==> src/rtl/mem_access_unit.sv <==
// Load/store unit between the execute stage and a word-organised DataMemory port.
// Optional MISALIGN_TRAP_EN: reject misaligned, illegal-size and out-of-range requests.
module mem_access_unit #(
  parameter int MEM_WORDS = 256
) (
  input  logic        clk,
  input  logic        rst_n,
  input  logic        req_valid,
  output logic        req_ready,
  input  logic        req_we,
  input  logic [1:0]  req_size,
  input  logic        req_unsigned,
  input  logic [31:0] req_addr,
  input  logic [31:0] req_wdata,
  output logic        rsp_valid,
  input  logic        rsp_ready,
  output logic [31:0] rsp_rdata,
  output logic        rsp_err,
  output logic        mem_read,
  output logic        mem_write,
  output logic [31:0] mem_addr,
  output logic [31:0] mem_wdata,
  input  logic [31:0] mem_rdata
);

  typedef enum logic [1:0] {IDLE, ACCESS, WRITE, RESP} state_t;

  state_t      state_q, state_d;
  logic        we_q, we_d;
  logic        uns_q, uns_d;
  logic [1:0]  size_q, size_d;
  logic [31:0] addr_q, addr_d;
  logic [31:0] wdata_q, wdata_d;
  logic [31:0] merge_q, merge_d;
  logic [31:0] rdata_q, rdata_d;
  logic [31:0] word_idx;

  // Little-endian lane pick followed by sign/zero extension; size 10 returns the word.
  function automatic logic [31:0] load_extend(input logic [31:0] word, input logic [1:0] size,
                                              input logic uns, input logic [1:0] lane);
    logic [7:0]  b;
    logic [15:0] h;
    b = 8'(word >> {lane, 3'b000});
    h = 16'(word >> {lane[1], 4'b0000});
    case (size)
      2'b00:   return uns ? {24'h0, b} : {{24{b[7]}}, b};
      2'b01:   return uns ? {16'h0, h} : {{16{h[15]}}, h};
      default: return word;
    endcase
  endfunction

  function automatic logic [31:0] store_merge(input logic [31:0] word, input logic [31:0] wdata,
                                              input logic [1:0] size, input logic [1:0] lane);
    logic [31:0] m;
    m = word;
    case (size)
      2'b00:   m[{lane, 3'b000} +: 8]     = wdata[7:0];
      2'b01:   m[{lane[1], 4'b0000} +: 16] = wdata[15:0];
      default: m = wdata;
    endcase
    return m;
  endfunction

`ifdef MISALIGN_TRAP_EN
  logic err_q, err_d;
  logic req_illegal;

  assign req_illegal = (req_size == 2'b11)
                    || (req_size == 2'b01 && req_addr[0])
                    || (req_size == 2'b10 && req_addr[1:0] != 2'b00)
                    || (req_addr >= 32'(MEM_WORDS * 4));
  assign rsp_err = err_q;
`else
  assign rsp_err = 1'b0;
`endif

  assign word_idx  = {2'b00, addr_q[31:2]};
  assign rsp_rdata = rdata_q;

  always_comb begin
    state_d   = state_q;
    we_d      = we_q;
    uns_d     = uns_q;
    size_d    = size_q;
    addr_d    = addr_q;
    wdata_d   = wdata_q;
    merge_d   = merge_q;
    rdata_d   = rdata_q;
`ifdef MISALIGN_TRAP_EN
    err_d     = err_q;
`endif
    req_ready = 1'b0;
    rsp_valid = 1'b0;
    mem_read  = 1'b0;
    mem_write = 1'b0;
    mem_addr  = 32'h0;
    mem_wdata = 32'h0;
    case (state_q)
      IDLE: begin
        req_ready = 1'b1;
        if (req_valid) begin
          we_d    = req_we;
          uns_d   = req_unsigned;
          // Size 11 collapses to a word access; with trapping enabled it errors first.
          size_d  = (req_size == 2'b11) ? 2'b10 : req_size;
          addr_d  = req_addr;
          wdata_d = req_wdata;
          rdata_d = 32'h0;
          state_d = ACCESS;
`ifdef MISALIGN_TRAP_EN
          err_d   = 1'b0;
          if (req_illegal) begin
            err_d   = 1'b1;
            state_d = RESP;
          end
`endif
        end
      end
      ACCESS: begin
        mem_addr = word_idx;
        if (!we_q) begin
          mem_read = 1'b1;
          rdata_d  = load_extend(mem_rdata, size_q, uns_q, addr_q[1:0]);
          state_d  = RESP;
        end else if (size_q == 2'b10) begin
          mem_write = 1'b1;
          mem_wdata = wdata_q;
          state_d   = RESP;
        end else begin
          mem_read = 1'b1;
          merge_d  = store_merge(mem_rdata, wdata_q, size_q, addr_q[1:0]);
          state_d  = WRITE;
        end
      end
      WRITE: begin
        mem_addr  = word_idx;
        mem_write = 1'b1;
        mem_wdata = merge_q;
        state_d   = RESP;
      end
      RESP: begin
        rsp_valid = 1'b1;
        if (rsp_ready) state_d = IDLE;
      end
      default: state_d = IDLE;
    endcase
  end

  // Control and response state; async reset makes mem_write drop without a clock edge.
  always_ff @(posedge clk or negedge rst_n) begin
    if (!rst_n) begin
      state_q <= IDLE;
      rdata_q <= 32'h0;
`ifdef MISALIGN_TRAP_EN
      err_q   <= 1'b0;
`endif
    end else begin
      state_q <= state_d;
      rdata_q <= rdata_d;
`ifdef MISALIGN_TRAP_EN
      err_q   <= err_d;
`endif
    end
  end

  // Latched request fields; only observed while the FSM is busy, so no reset needed.
  always_ff @(posedge clk) begin
    we_q    <= we_d;
    uns_q   <= uns_d;
    size_q  <= size_d;
    addr_q  <= addr_d;
    wdata_q <= wdata_d;
    merge_q <= merge_d;
  end

endmodule

==> config.mk <==
export PLATFORM = asap7
export DESIGN_NAME = mem_access_unit
export DESIGN_NICKNAME = d
export VERILOG_FILES = /design/src/rtl/mem_access_unit.sv
export SDC_FILE = /design/constraint.sdc
export NUM_CORES = 1
export LEC_CHECK = 0
export BUFFER_PORTS_ARGS = -buffer_cell BUFx2_ASAP7_75t_R
export CORE_ASPECT_RATIO = 1.25
export CORE_MARGIN = 1.5
export CORE_UTILIZATION = 49
export CORNER = WC
export CTS_CLUSTER_DIAMETER = 20
export DETAILED_ROUTE_END_ITERATION = 10
export PLACE_DENSITY = 0.75
export REMOVE_ABC_BUFFERS = 1
export SYNTH_ARGS = -nofsm -noshare
export SYNTH_HDL_FRONTEND = slang
export SYNTH_SLANG_ARGS = --single-unit
==> constraint.sdc <==
# times in ps, capacitances in fF
create_clock -name clk -period 459 [get_ports clk]
set_input_delay 91.8 -clock clk [delete_from_list [all_inputs] [get_ports clk]]
set_output_delay 91.8 -clock clk [all_outputs]
set_load 2 [all_outputs]
# Word level (Yosys, flattened, before mapping)

Index checks and enable logic that the tools add are counted.

Output and inout port bits: 101
Bits in read-only memories: 0
Memories kept: 0
Register bits after elaboration: 134
Bits in latches: 0
Logic and storage cells: 60
RAM bits: 0
Input port bits: 104

Order comparisons: 0
Bitwise gates (word level): 1
Multiply operators: 0
Shifts and indexed selects: 6
Mux-type cells: 26
Div/mod/pow operators: 0
Reduce and logical (&&, ||, !) cells: 8
$add $sub $neg: 2
Equal/unequal tests: 9

Operators by type and width:

| operator                                                                 | number |
|---|---|
| 32-bit one-hot mux with 2 select lines                                   | 4 |
| 32-bit 2-to-1 mux                                                        | 6 |
| 32-bit bitwise mux                                                       | 2 |
| 16-bit by 7-bit variable shift with 32-bit output (first input constant) | 1 |
| 8-bit by 7-bit variable shift with 32-bit output (first input constant)  | 1 |
| 16-bit by 7-bit indexed part select with 32-bit output                   | 1 |
| 8-bit by 7-bit indexed part select with 32-bit output                    | 1 |
| 32-bit by 5-bit >> shifter with 16-bit output                            | 1 |
| 32-bit by 5-bit >> shifter with 8-bit output                             | 1 |
| 30-bit 2-to-1 mux                                                        | 1 |
| 5-bit negator with 7-bit output                                          | 2 |
| 1-bit 2-to-1 mux                                                         | 9 |
| 2-bit == test (second input constant)                                    | 4 |
| 2-bit one-hot mux with 4 select lines                                    | 1 |
| 2-bit != test (second input constant)                                    | 3 |
| 3-bit AND reduction                                                      | 2 |
| 2-bit by 1-bit == test with 1-bit output (second input constant)         | 2 |
| 2-bit zero test                                                          | 2 |
| 2-bit 2-to-1 mux                                                         | 2 |
| 2-bit AND reduction                                                      | 2 |
| 1-bit one-hot mux with 2 select lines                                    | 1 |
| 2-bit nonzero test                                                       | 1 |
| 2-bit OR reduction                                                       | 1 |
| 1-bit inverter                                                           | 1 |

# Logic depth before layout (Yosys ltp)

Gate-level depths: netlist of run 1.

Depth after elaboration: 5
Depth in mapped cells: 7
Gate-level depth less buffers: 5

# Least setup slack after synthesis of run 1

OpenSTA, ideal clock, no wires.

Path kind: reg2out
From: register size_q[1]
To: output port mem_wdata[22]
Required time: 367.2 ps
Path buffers: 2
Path slack: 30.0 ps
Arrival: 337.2 ps
Cell stages (with the launch flop): 7
Path through: DFFHQNx1 INVx3 NAND2x1 OR3x1 BUFx2 BUFx3 OAI22x1

Cells in the longest elaborated chain, start to end: 4

RTL lines:

| what                                   | line | RTL |
|---|---|---|
| start, declared                        | 31   | `logic [1:0] size_q, size_d;` |
| start signal, assigned                 | 170  | `size_q <= size_d;` |
| 2-bit == test                          | 125  | `end else if (size_q == 2'b10) begin` |
| 32-bit 2-to-1 mux                      | 125  |  |
| 32-bit 2-to-1 mux                      | 121  | `if (!we_q) begin` |
| 32-bit one-hot mux with 2 select lines | 98   | `case (state_q)` |
| end, declared                          | 22   | `output logic [31:0] mem_wdata,` |

No other way between the ends.

# Final worst setup path of run 1

From: register state_q[1]
To: output port mem_addr[13]

Cells in the longest elaborated chain, start to end: 3
Elaborated cells between the ends (all ways): 4
Those cells by class: 2 x eq/ne; 1 x mux; 1 x reduce/logical

RTL lines:

| what                                                                      | line | RTL |
|---|---|---|
| start, declared                                                           | 28   | `state_t state_q, state_d;` |
| start signal, assigned                                                    | 158  | `state_q <= state_d;` |
| 2-bit by 1-bit == test with 1-bit output or 2-bit == test (tied branches) | 98   |  |
| 2-bit OR reduction (no source line) (*)                                   | -    |  |
| 30-bit 2-to-1 mux (*)                                                     | 98   |  |
| end, declared                                                             | 21   | `output logic [31:0] mem_addr,` |

Every way passes the cells marked *; elsewhere a longest branch is shown, timed or not.

==> impl_results.md, run 1 <==
* CTS Buf Count at 17
* CTS tree: done
* Clock latency on the worst-skew pair at 126 ps
* Critical path launch point type: flop
* Most used routing layer: M2
* CP Class: flop to output port
* Peak VDD IR at 4887 uV
* Final worst path period need at 555.4 ps
* Vias in the first global route at roughly 8000
* Final setup vio count at 65
* Starting Density at approximately half
* Final Slew Violations at 0
* Biggest cell delay along the critical path at 115 ps
* Clk sinks at 134
* Area share of the largest cell type after synthesis at 28.87%
* DP Worst Slack at 19.50 ps
* Die Height at ~19 um
* Cell area after synthesis at 101.0 um^2
* Most common cell in the synthesized netlist: AO21x1
* Antenna diodes at 0
* Largest net degree at the start of global routing at 37
* Slew headroom at roughly a quarter
* WL M4 at 381 um
* Io pins at 205
* Yosys cell types at 35
* Final period util at 121.0%
* Max-cap violation count at 0
* M3 Usage GRT at 22.01%
* M4 GRT Util at under 10%
* Worst-margin pin slew at 240.5 ps
* Cell Pwr Density at between 10000 and 15000 nW/um^2
* Pre-antenna DRT Iters at 4
* Wire length on M3 at between 1000 and 1500 um
* Final Hold Vio Count at 0
* Worst hold slack at between 10 and 15 ps
* GRT Total Usage at 11.05%
* Global-route wire length before repair at 4221 um
* Die X-Extent at 15.84 um
* # rows at between 50 and 60
* Critical Path RT at 367 ps
* Die area at ~300 um^2
* Core area at 203.9 um^2
* Mean Syn Cell Area at roughly 0.13 um^2
* Unrepaired setup endpoints after global routing: yes
* Synthesis Warnings at 1
* Commonest cells in the netlist: AO21x1, DFFHQNx1, NOR2x1
* CP arrival at 464 ps
* Static Leak at 1721 nW
* Synthesized flop and latch total at 134
* Final instance count without filler cells at between 1000 and 1500
* Area leader, netlist: DFFHQNx1
* Critical Path Sink Type: output port
* H-tree levels at 4
* Async S/R FF share, synth at about a quarter
* PortBufs at 201
* GP Congestion at 0.5667
* Post-Place Cells at 1084
* FMAX at 1801 MHz
* M2 wire length at 913 um
* Crit-path max FO at 8
* Dpl hpwl at 2018 um
* Grt total ovfl at 0
* CP Cell Sequence: NAND2x1 -> BUFx3 -> AND2x6 -> BUFx12f -> NOR2x2 -> BUFx6f
* Failing checks: negative setup slack
* M2 Usage GRT at 22.13%
* CP max stage cell: DFFASRHQNx1
* Sequential share of the synthesized area at 41.63%
* Worst-path clk slew at ~23 ps
* Setup WS post-layout at -96.37 ps
* Root buffer cell: BUFx4
* Share of layout cells above drive strength 1 at 46.75%
* Main synth FF type: DFFHQNx1
* Final net count at ~1200
* DRT antenna net count at 0
* Max clock buf depth at 2
* Tot Pwr at 0.002018 W
* DR iter-0 viols at 246
* Synth area leaders: DFFHQNx1, AO21x1, DFFASRHQNx1
* DRC viols at 0
* Fin Setup TNS at -5729 ps
* Via density per instance at a little over 7
* Clk_skew at 9.075 ps
* Syn Inst Count at roughly 760
* Status: finished with violations
* P&R area growth vs syn at 35.71%
* Via count at between 8000 and 9000
* Final WL at between 2000 and 3000 um
* Drt wl/cell at 2.382 um
* Hold Crit Class: input port to async pin
==> critical path, delay by kind of cell (launching register included) <==
kind,cells,cell delay [ps]
flip-flops,1,115
buffers and inverters,3,106
AND/OR/NAND/NOR,3,106
==> stage by stage <==
step / util (%) / cell area (um^2)
global placement: 58.13 / 118.5
finish: 67.24 / 137.1
CTS: 65.93 / 134.4
global route: 67.24 / 137.1
floorplan: - / 96.72
detailed placement: 58.13 / 118.5
==> repair_timing <==
action,4_1_cts,5_1_grt
cloned,3,2
setup endpoints to repair,65,85
setup buffers,9,3
gates resized for setup,135,39
hold buffers,63,1
hold endpoints to repair,63,1
pin swaps,6,4
==> layout make-up <==
class,count,area [um^2]
Sequential cell,134,42.08
Multi-Input combinational cell,482,52.01
Timing Repair Buffer,321,28.50
Tie cell,37,1.618
Clock buffer,29,5.949
Tap cell,118,3.441
Clock inverter,2,0.1458
Inverter,73,3.339
Fill cell,1004,66.79
==> registers in the layout (all words and copies together) (netlist names) <==
name and count:
rsp_rdata 32, uns_q 1, size_q 2, state_q 2, addr_q 32, we_q 1
wdata_q 32, merge_q 32
==> worst paths after layout <==
kind                        startpoint             to  slack (ps)  cells after the start
max                         state_q[1]   mem_addr[13]         -96                      6
max reg2reg                 state_q[0]    merge_q[29]           9                     10
max in group asynchronous        rst_n     state_q[0]         384                      1
min                              rst_n  rsp_rdata[27]          11                      1
min reg2reg                merge_q[20]    merge_q[20]          82                      1
min in group clk           req_size[1]      size_q[1]          11                      2
==> metal layers <==
layer | vias up | part of all wire, %
M2 | 4405 | 32
M4 | 147 | 13
M7 | - | 0
M3 | 642 | 49
M5 | 2 | 6.0
M1 | 3239 | -
M6 | 2 | 0
==> cells in the final DEF (no fill, tap or decap), types with 3 or more instances in the layout <==
cell,netlist,final
OR3x2,2,3
OR3x1,8,8
NOR2x1,94,65
BUFx3,21,42
AND3x1,9,8
NAND2x2,0,5
BUFx6f,2,43
AO22x1,14,14
AND2x2,25,24
TIEHIx1,1,34
OR2x2,3,3
INVx2,3,3
OA222x2,23,23
AOI21x1,28,28
NOR2x2,0,29
DFFHQNx1,100,98
INVx3,2,4
AO21x1,151,151
INVx1,67,67
NAND2x1,12,7
DFFASRHQNx1,34,34
OAI22x1,33,33
TIELOx1,1,3
OA21x2,36,36
AOI22x1,6,6
OA211x2,16,16
BUFx4f,5,7
BUFx10,0,19
BUFx2,39,227
AO32x1,9,9
BUFx12f,1,6
AO221x1,7,7
BUFx24,0,3
==> report_power, final <==
group / internal (W) / switching, W / leakage [nW]
Clock: 0.000211 / 0.000109 / 124
Combinational: 0.000559 / 0.000480 / 1200
Sequential: 0.000519 / 0.000138 / 398
Total: 0.00129 / 0.000727 / 1720
==> logic make-up (layout without fill, tap and decap cells) <==
family | after synthesis | count (layout) | synth area share [%]
AO/OA/AOI/OAI | 325 | 325 | 35.54
flip-flops | 134 | 134 | 41.63
other | 2 | 37 | 0.08661
buffers and inverters | 141 | 425 | 9.065
AND/OR/NAND/NOR | 156 | 157 | 13.68
(Power assumes the default switching activity.)
==> run 2, diff against run 1 <==
--- a/config.mk
+++ b/config.mk
@@ -13,6 +13,7 @@
 export CTS_CLUSTER_DIAMETER = 20
 export DETAILED_ROUTE_END_ITERATION = 10
 export PLACE_DENSITY = 0.75
+export RECOVER_POWER = 25
 export REMOVE_ABC_BUFFERS = 1
 export SYNTH_ARGS = -nofsm -noshare
 export SYNTH_HDL_FRONTEND = slang
==> constraint.sdc (replaced) <==
# times in ps, capacitances in fF
create_clock -name clk -period 530 [get_ports clk]
set_input_delay 106 -clock clk [delete_from_list [all_inputs] [get_ports clk]]
set_output_delay 106 -clock clk [all_outputs]
set_load 2 [all_outputs]
==> run 2 against run 1 <==
Cell area down 8.3%. The run still ends with negative setup slack unresolved. Critical path depth stayed put. Register-to-register slack better by 46 ps. Critical path type unchanged. Largest power group unchanged.
==> impl_results.md, run 2 (synthesized netlist as in run 1, its figures left out) <==
* Status: finished with violations
* Failing checks: negative setup slack
* PortBufs at 201
* Core area at 203.9 um^2
* Antenna diodes at 0
* Cell Pwr Density at approximately 13000 nW/um^2
* Critical path launch point type: flop
* Io pins at 205
* Crit-path max FO at 16
* Critical Path Sink Type: output port
* Final instance count without filler cells at 1113
* Most common cell after layout, fill and taps aside: BUFx2
* Worst-path clk slew at 23 ps
* Tot Pwr at 0.001612 W
* Reg2Reg Setup Slack at 55 ps
* CTS Buf Count at 17
* Dpl hpwl at 2028 um
* Final net count at 1086
* H-tree levels at 4
* Commonest non-fill, non-tap cells in the layout: BUFx2, AO21x1, DFFHQNx1
* Drt wl/cell at 2.433 um
* CP arrival at roughly 470 ps
* Clock latency on the worst-skew pair at 125 ps
* P&R area growth vs syn at 24.44%
* Max-cap violation count at 0
* DR iter-0 viols at around 230
* CTS tree: done
* Die Height at around 19 um
* Vias in the first global route at 7522
* GP Congestion at 0.5810
* Largest net degree at the start of global routing at 35
* Root buffer cell: BUFx4
* Final WL at 2708 um
* Final period util at 108.3%
* Worst hold slack at 12.70 ps
* Clk_skew at 8.156 ps
* Grt total ovfl at 0
* DP Worst Slack at 55.01 ps
* Die X-Extent at around 16 um
* Pre-antenna DRT Iters at 4
* Peak VDD IR at 3953 uV
* Unrepaired setup endpoints after global routing: yes
* Via density per instance at about 7.3
* # rows at 59
* Final setup vio count at between 60 and 70
* Share of layout cells above drive strength 1 at 38.79%
* Fillers at ~1100
* Final Slew Violations at 0
* Final worst path period need at 574.1 ps
* FMAX at 1742 MHz
* Post-Place Cells at 1073
* Setup WS post-layout at -44.09 ps
* Global-route wire length before repair at 4056 um
* Max clock buf depth at 2
* DRC viols at 0
* Static Leak at 1485 nW
* Slew headroom at 27.71%
* CP Class: flop to output port
* GRT Total Usage at 10.71%
* Final Hold Vio Count at 0
* Critical Path RT at between 400 and 500 ps
* Hold Crit Class: input port to flop
* Die area at 301.8 um^2
* Hold buffers post-CTS at 0
* Worst-margin pin slew at 231.3 ps
* DRT antenna net count at 0
* Clk sinks at 134
* Via count at 8173
* Starting Density at 49.55%
[run 2: changes by cell type in the layout (fill, tap and decap cells not counted), moves of 2 or more]
cell and delta:
AND2x2 +2, BUFx10 +2, BUFx12f -3, BUFx2 -43, BUFx3 -3, BUFx4f -7, BUFx6f -33, INVx3 +3
INVx5 +2, NAND2x1 +4, NAND2x2 -4, NOR2x1 +29, NOR2x2 -29
[run 2: final cells by class]
type | instances | area (um^2) | share of cell area, %
Multi-Input combinational cell | 481 | 49.73 | 39.57
Sequential cell | 134 | 42.06 | 33.46
Timing Repair Buffer | 238 | 19.39 | 15.43
Clock buffer | 24 | 5.497 | 4.373
Tap cell | 118 | 3.441 | 2.738
Inverter | 73 | 3.339 | 2.656
Tie cell | 37 | 1.618 | 1.288
Clock inverter | 8 | 0.6124 | 0.4872
[run 2: routing by layer]
layer	wire length, um	GRT usage (%)	up-vias
M6	0	0	0
M5	188	5.227	0
M4	382	5.783	126
M2	909	22.05	4323
M7	0	0	-
M3	1228	19.95	654
M1	-	-	3070
[run 2: timing repair]
action,CTS,global route
setup buffers,5,1
resized for setup,51,4
pin swaps,1,1
endpoints found under the setup margin,63,63
gates cloned,2,0
hold endpoints to repair,0,0
[run 2: path summary, 6_finish.rpt]
path / from / end / cells past startpoint
max: state_q[0] / mem_wdata[21] / 6
min: req_addr[16] / addr_q[16] / 2
max reg2reg: addr_q[1] / merge_q[6] / 5
min reg2reg: merge_q[15] / merge_q[15] / 1
max in group asynchronous: rst_n / state_q[1] / 1
min in group asynchronous: rst_n / rsp_rdata[28] / 1
[run 2: stage by stage]
| step | TNS (ps) | instance area [um^2] | util [%] |
|---|---|---|---|
| after global placement | 0 | 117.7 | 57.75 |
| after global routing | -3226 | 125.7 | 61.65 |
| after floorplan | -50314 | 96.72 | - |
| after CTS | -2161 | 125.5 | 61.58 |
| after detailed placement | 0 | 117.7 | 57.75 |
| final | -2173 | 125.7 | 61.65 |
[run 2: worst max-delay path, stage by stage, from the launching register on]
cell	delay [ps]
DFFASRHQNx1	104
INVx2	24
NAND2x1	20
OR3x2	80
BUFx12f	47
OAI22x1	25
BUFx3	39
[run 2: power breakdown]
group	internal, W	switching [W]	total (W)	leakage (nW)
Sequential	0.000449	0.000115	0.000564	398
Clock	0.000178	0.0000976	0.000276	125
Combinational	0.000400	0.000371	0.000772	962
==> run 3, diff against run 2 <==
--- a/config.mk
+++ b/config.mk
@@ -5,14 +5,14 @@
 export SDC_FILE = /design/constraint.sdc
 export NUM_CORES = 1
 export LEC_CHECK = 0
-export BUFFER_PORTS_ARGS = -buffer_cell BUFx2_ASAP7_75t_R
+export BUFFER_PORTS_ARGS = -buffer_cell BUFx4_ASAP7_75t_R
 export CORE_ASPECT_RATIO = 1.25
 export CORE_MARGIN = 1.5
 export CORE_UTILIZATION = 49
 export CORNER = WC
 export CTS_CLUSTER_DIAMETER = 20
 export DETAILED_ROUTE_END_ITERATION = 10
-export PLACE_DENSITY = 0.75
+export PLACE_DENSITY_LB_ADDON = 0.05
 export RECOVER_POWER = 25
 export REMOVE_ABC_BUFFERS = 1
 export SYNTH_ARGS = -nofsm -noshare
==> run 3 against run 2 <==
The run still ends with negative setup slack unresolved. Cell area increased by 7.0%. Register-to-register slack got worse by 34 ps. Non-clock buffer count rose by 11. Maximum frequency fell by 1.7%. Via count is 1.2% lower. Clock-buffer cell count down 1. First-iteration DRC count fell by 19%. Cell count up 0.99%. Clock power barely moved. Sequential share of layout area down 2.2 points. Die area unchanged. Critical path type unchanged. Largest cell class unchanged.
==> impl_results.md, run 3 (synthesized netlist as in run 1, its figures left out) <==
* # rows at 59
* Worst reg2reg startpoint: state_q[0]
* CP Cell Sequence: BUFx2 -> BUFx3 -> NAND2x2 -> BUFx10 -> OAI22x1 -> BUFx6f
* Crit-path max FO at 33
* Status: finished with violations
* Grt total ovfl at 0
* M2 wire length at just under 900 um
* CP arrival at 478 ps
* Worst hold path stage count at 2
* R2R cell count at 10
* Commonest non-fill, non-tap cells in the layout: BUFx4, AO21x1, DFFHQNx1
* Final Hold Vio Count at 0
* Wire length on M3 at roughly 1300 um
* Reg2Reg Setup Slack at approximately 21 ps
* PortBufs at 201
* P&R area growth vs syn at 33.14%
* Final Slew Violations at 0
* Via density per instance at between 7 and 8
* Slew headroom at 27.66%
* Die X-Extent at 15.84 um
* H-tree levels at 4
* Worst-margin pin slew at 231.5 ps
* Root buffer cell: BUFx4
* Biggest cell delay along the critical path at 101 ps
* Final period util at 110.2%
* Unrepaired setup endpoints after global routing: yes
* Core area at 203.9 um^2
* Drt wl/cell at between 2 and 2.5 um
* Critical Path Sink Type: output port
* Worst path top cell family by delay: buffers and inverters
* Peak VDD IR at 4558 uV
* Clk sinks at 134
* FMAX at 1712 MHz
* Final setup vio count at 64
* Die area at 301.8 um^2
* Clock latency on the worst-skew pair at 125 ps
* GP Congestion at a little under 0.6
* Via count at 8073
* WL M4 at 379 um
* Cell Pwr Density at 12790 nW/um^2
* GRT Total Usage at 10.82%
* CTS tree: done
* WP buf/inv at 4
* Static Leak at 1722 nW
* Failing checks: negative setup slack
* Hold Crit Class: input port to flop
* Largest net degree at the start of global routing at 46
* Starting Density at 49.55%
* Worst hold slack at 24.67 ps
* CP Class: flop to output port
* CP max stage cell: DFFASRHQNx1
* Max-cap violation count at 0
* Final instance count without filler cells at 1124
* Critical path launch point type: flop
* Setup WS post-layout at -54.14 ps
* Hold Startpoint: req_wdata[26]
* Final net count at around 1100
* Share of layout cells above drive strength 1 at 40.06%
* Most common cell after layout, fill and taps aside: BUFx4
* CTS Buf Count at 17
* Io pins at 205
* Global-route wire length before repair at 4138 um
* Antenna diodes at 0
* Worst Hold Path EP: wdata_q[26]
* Post-Place Cells at 1073
* Vias in the first global route at 7870
* Die Height at 19.05 um
* Max clock buf depth at 2
* DRT antenna net count at 0
* Worst-path clk slew at 24 ps
* DR iter-0 viols at 183
* Dpl hpwl at 2024 um
* DRC viols at 0
* Clk_skew at just over 8 ps
* Critical Path RT at 424 ps
* Final worst path period need at 584.1 ps
* Pre-antenna DRT Iters at 5
* Fillers at 1044
* Final WL at approximately 2700 um
* FF-to-FF End: rsp_rdata[14]
==> run 3: what timing repair did <==
item,CTS,global route
cloned,5,0
gates resized for setup,97,12
setup buffers,9,5
hold buffers,0,1
pin swaps,3,7
endpoints found under the hold margin,0,10
setup endpoints to repair,63,65
==> run 3: worst max-delay path by stage <==
stage	end	cells past startpoint	from
CTS	mem_wdata[30]	6	size_q[1]
global route	mem_wdata[30]	6	state_q[0]
finish	mem_wdata[10]	6	state_q[0]
floorplan	size_q[1]	3	state_q[1]
global placement	mem_wdata[3]	6	state_q[0]
detailed placement	mem_wdata[26]	6	state_q[0]
==> run 3: power breakdown <==
part	total, W	switching (W)	internal (W)	leakage, nW
clock network	0.000275	0.000103	0.000172	124
logic	0.000885	0.000390	0.000494	1200
registers	0.000560	0.000111	0.000449	398
total	0.00172	0.000604	0.00111	1720
==> run 3: final cells by class <==
cell class                      count  area [um^2]  share of cell area, %
Multi-Input combinational cell    481        50.17                  37.30
Tie cell                           37        1.618                  1.203
Timing Repair Buffer              249        27.37                  20.35
Inverter                           73        3.339                  2.483
Tap cell                          118        3.441                  2.559
Clock buffer                       23        5.205                  3.870
Clock inverter                      9        1.283                 0.9540
Sequential cell                   134        42.06                  31.28
==> run 3: metal layers <==
layer | vias up | share of wire [%] | global-route usage (%)
M7 | - | 0 | 0
M6 | 0 | 0 | 0
M5 | 0 | 6.2 | 4.614
M4 | 149 | 14 | 5.322
M3 | 631 | 47 | 21.43
M2 | 4201 | 33 | 21.86
M1 | 3092 | - | -
==> run 3: per-stage QoR <==
step / total power, W / cell area, um^2 / TNS (ps) / setup WS, ps / util [%]
final: 0.001720 / 134.5 / -2837 / -54.14 / 65.97
after floorplan: 0.001127 / 96.72 / -50314 / -533.9 / -
after global placement: 0.001364 / 123.3 / 0 / 54.42 / 60.46
after CTS: 0.001716 / 133.7 / -2223 / -49.36 / 65.59
after detailed placement: 0.001375 / 123.3 / 0 / 47.73 / 60.46
after global routing: 0.001778 / 134.5 / -3806 / -69.25 / 65.97
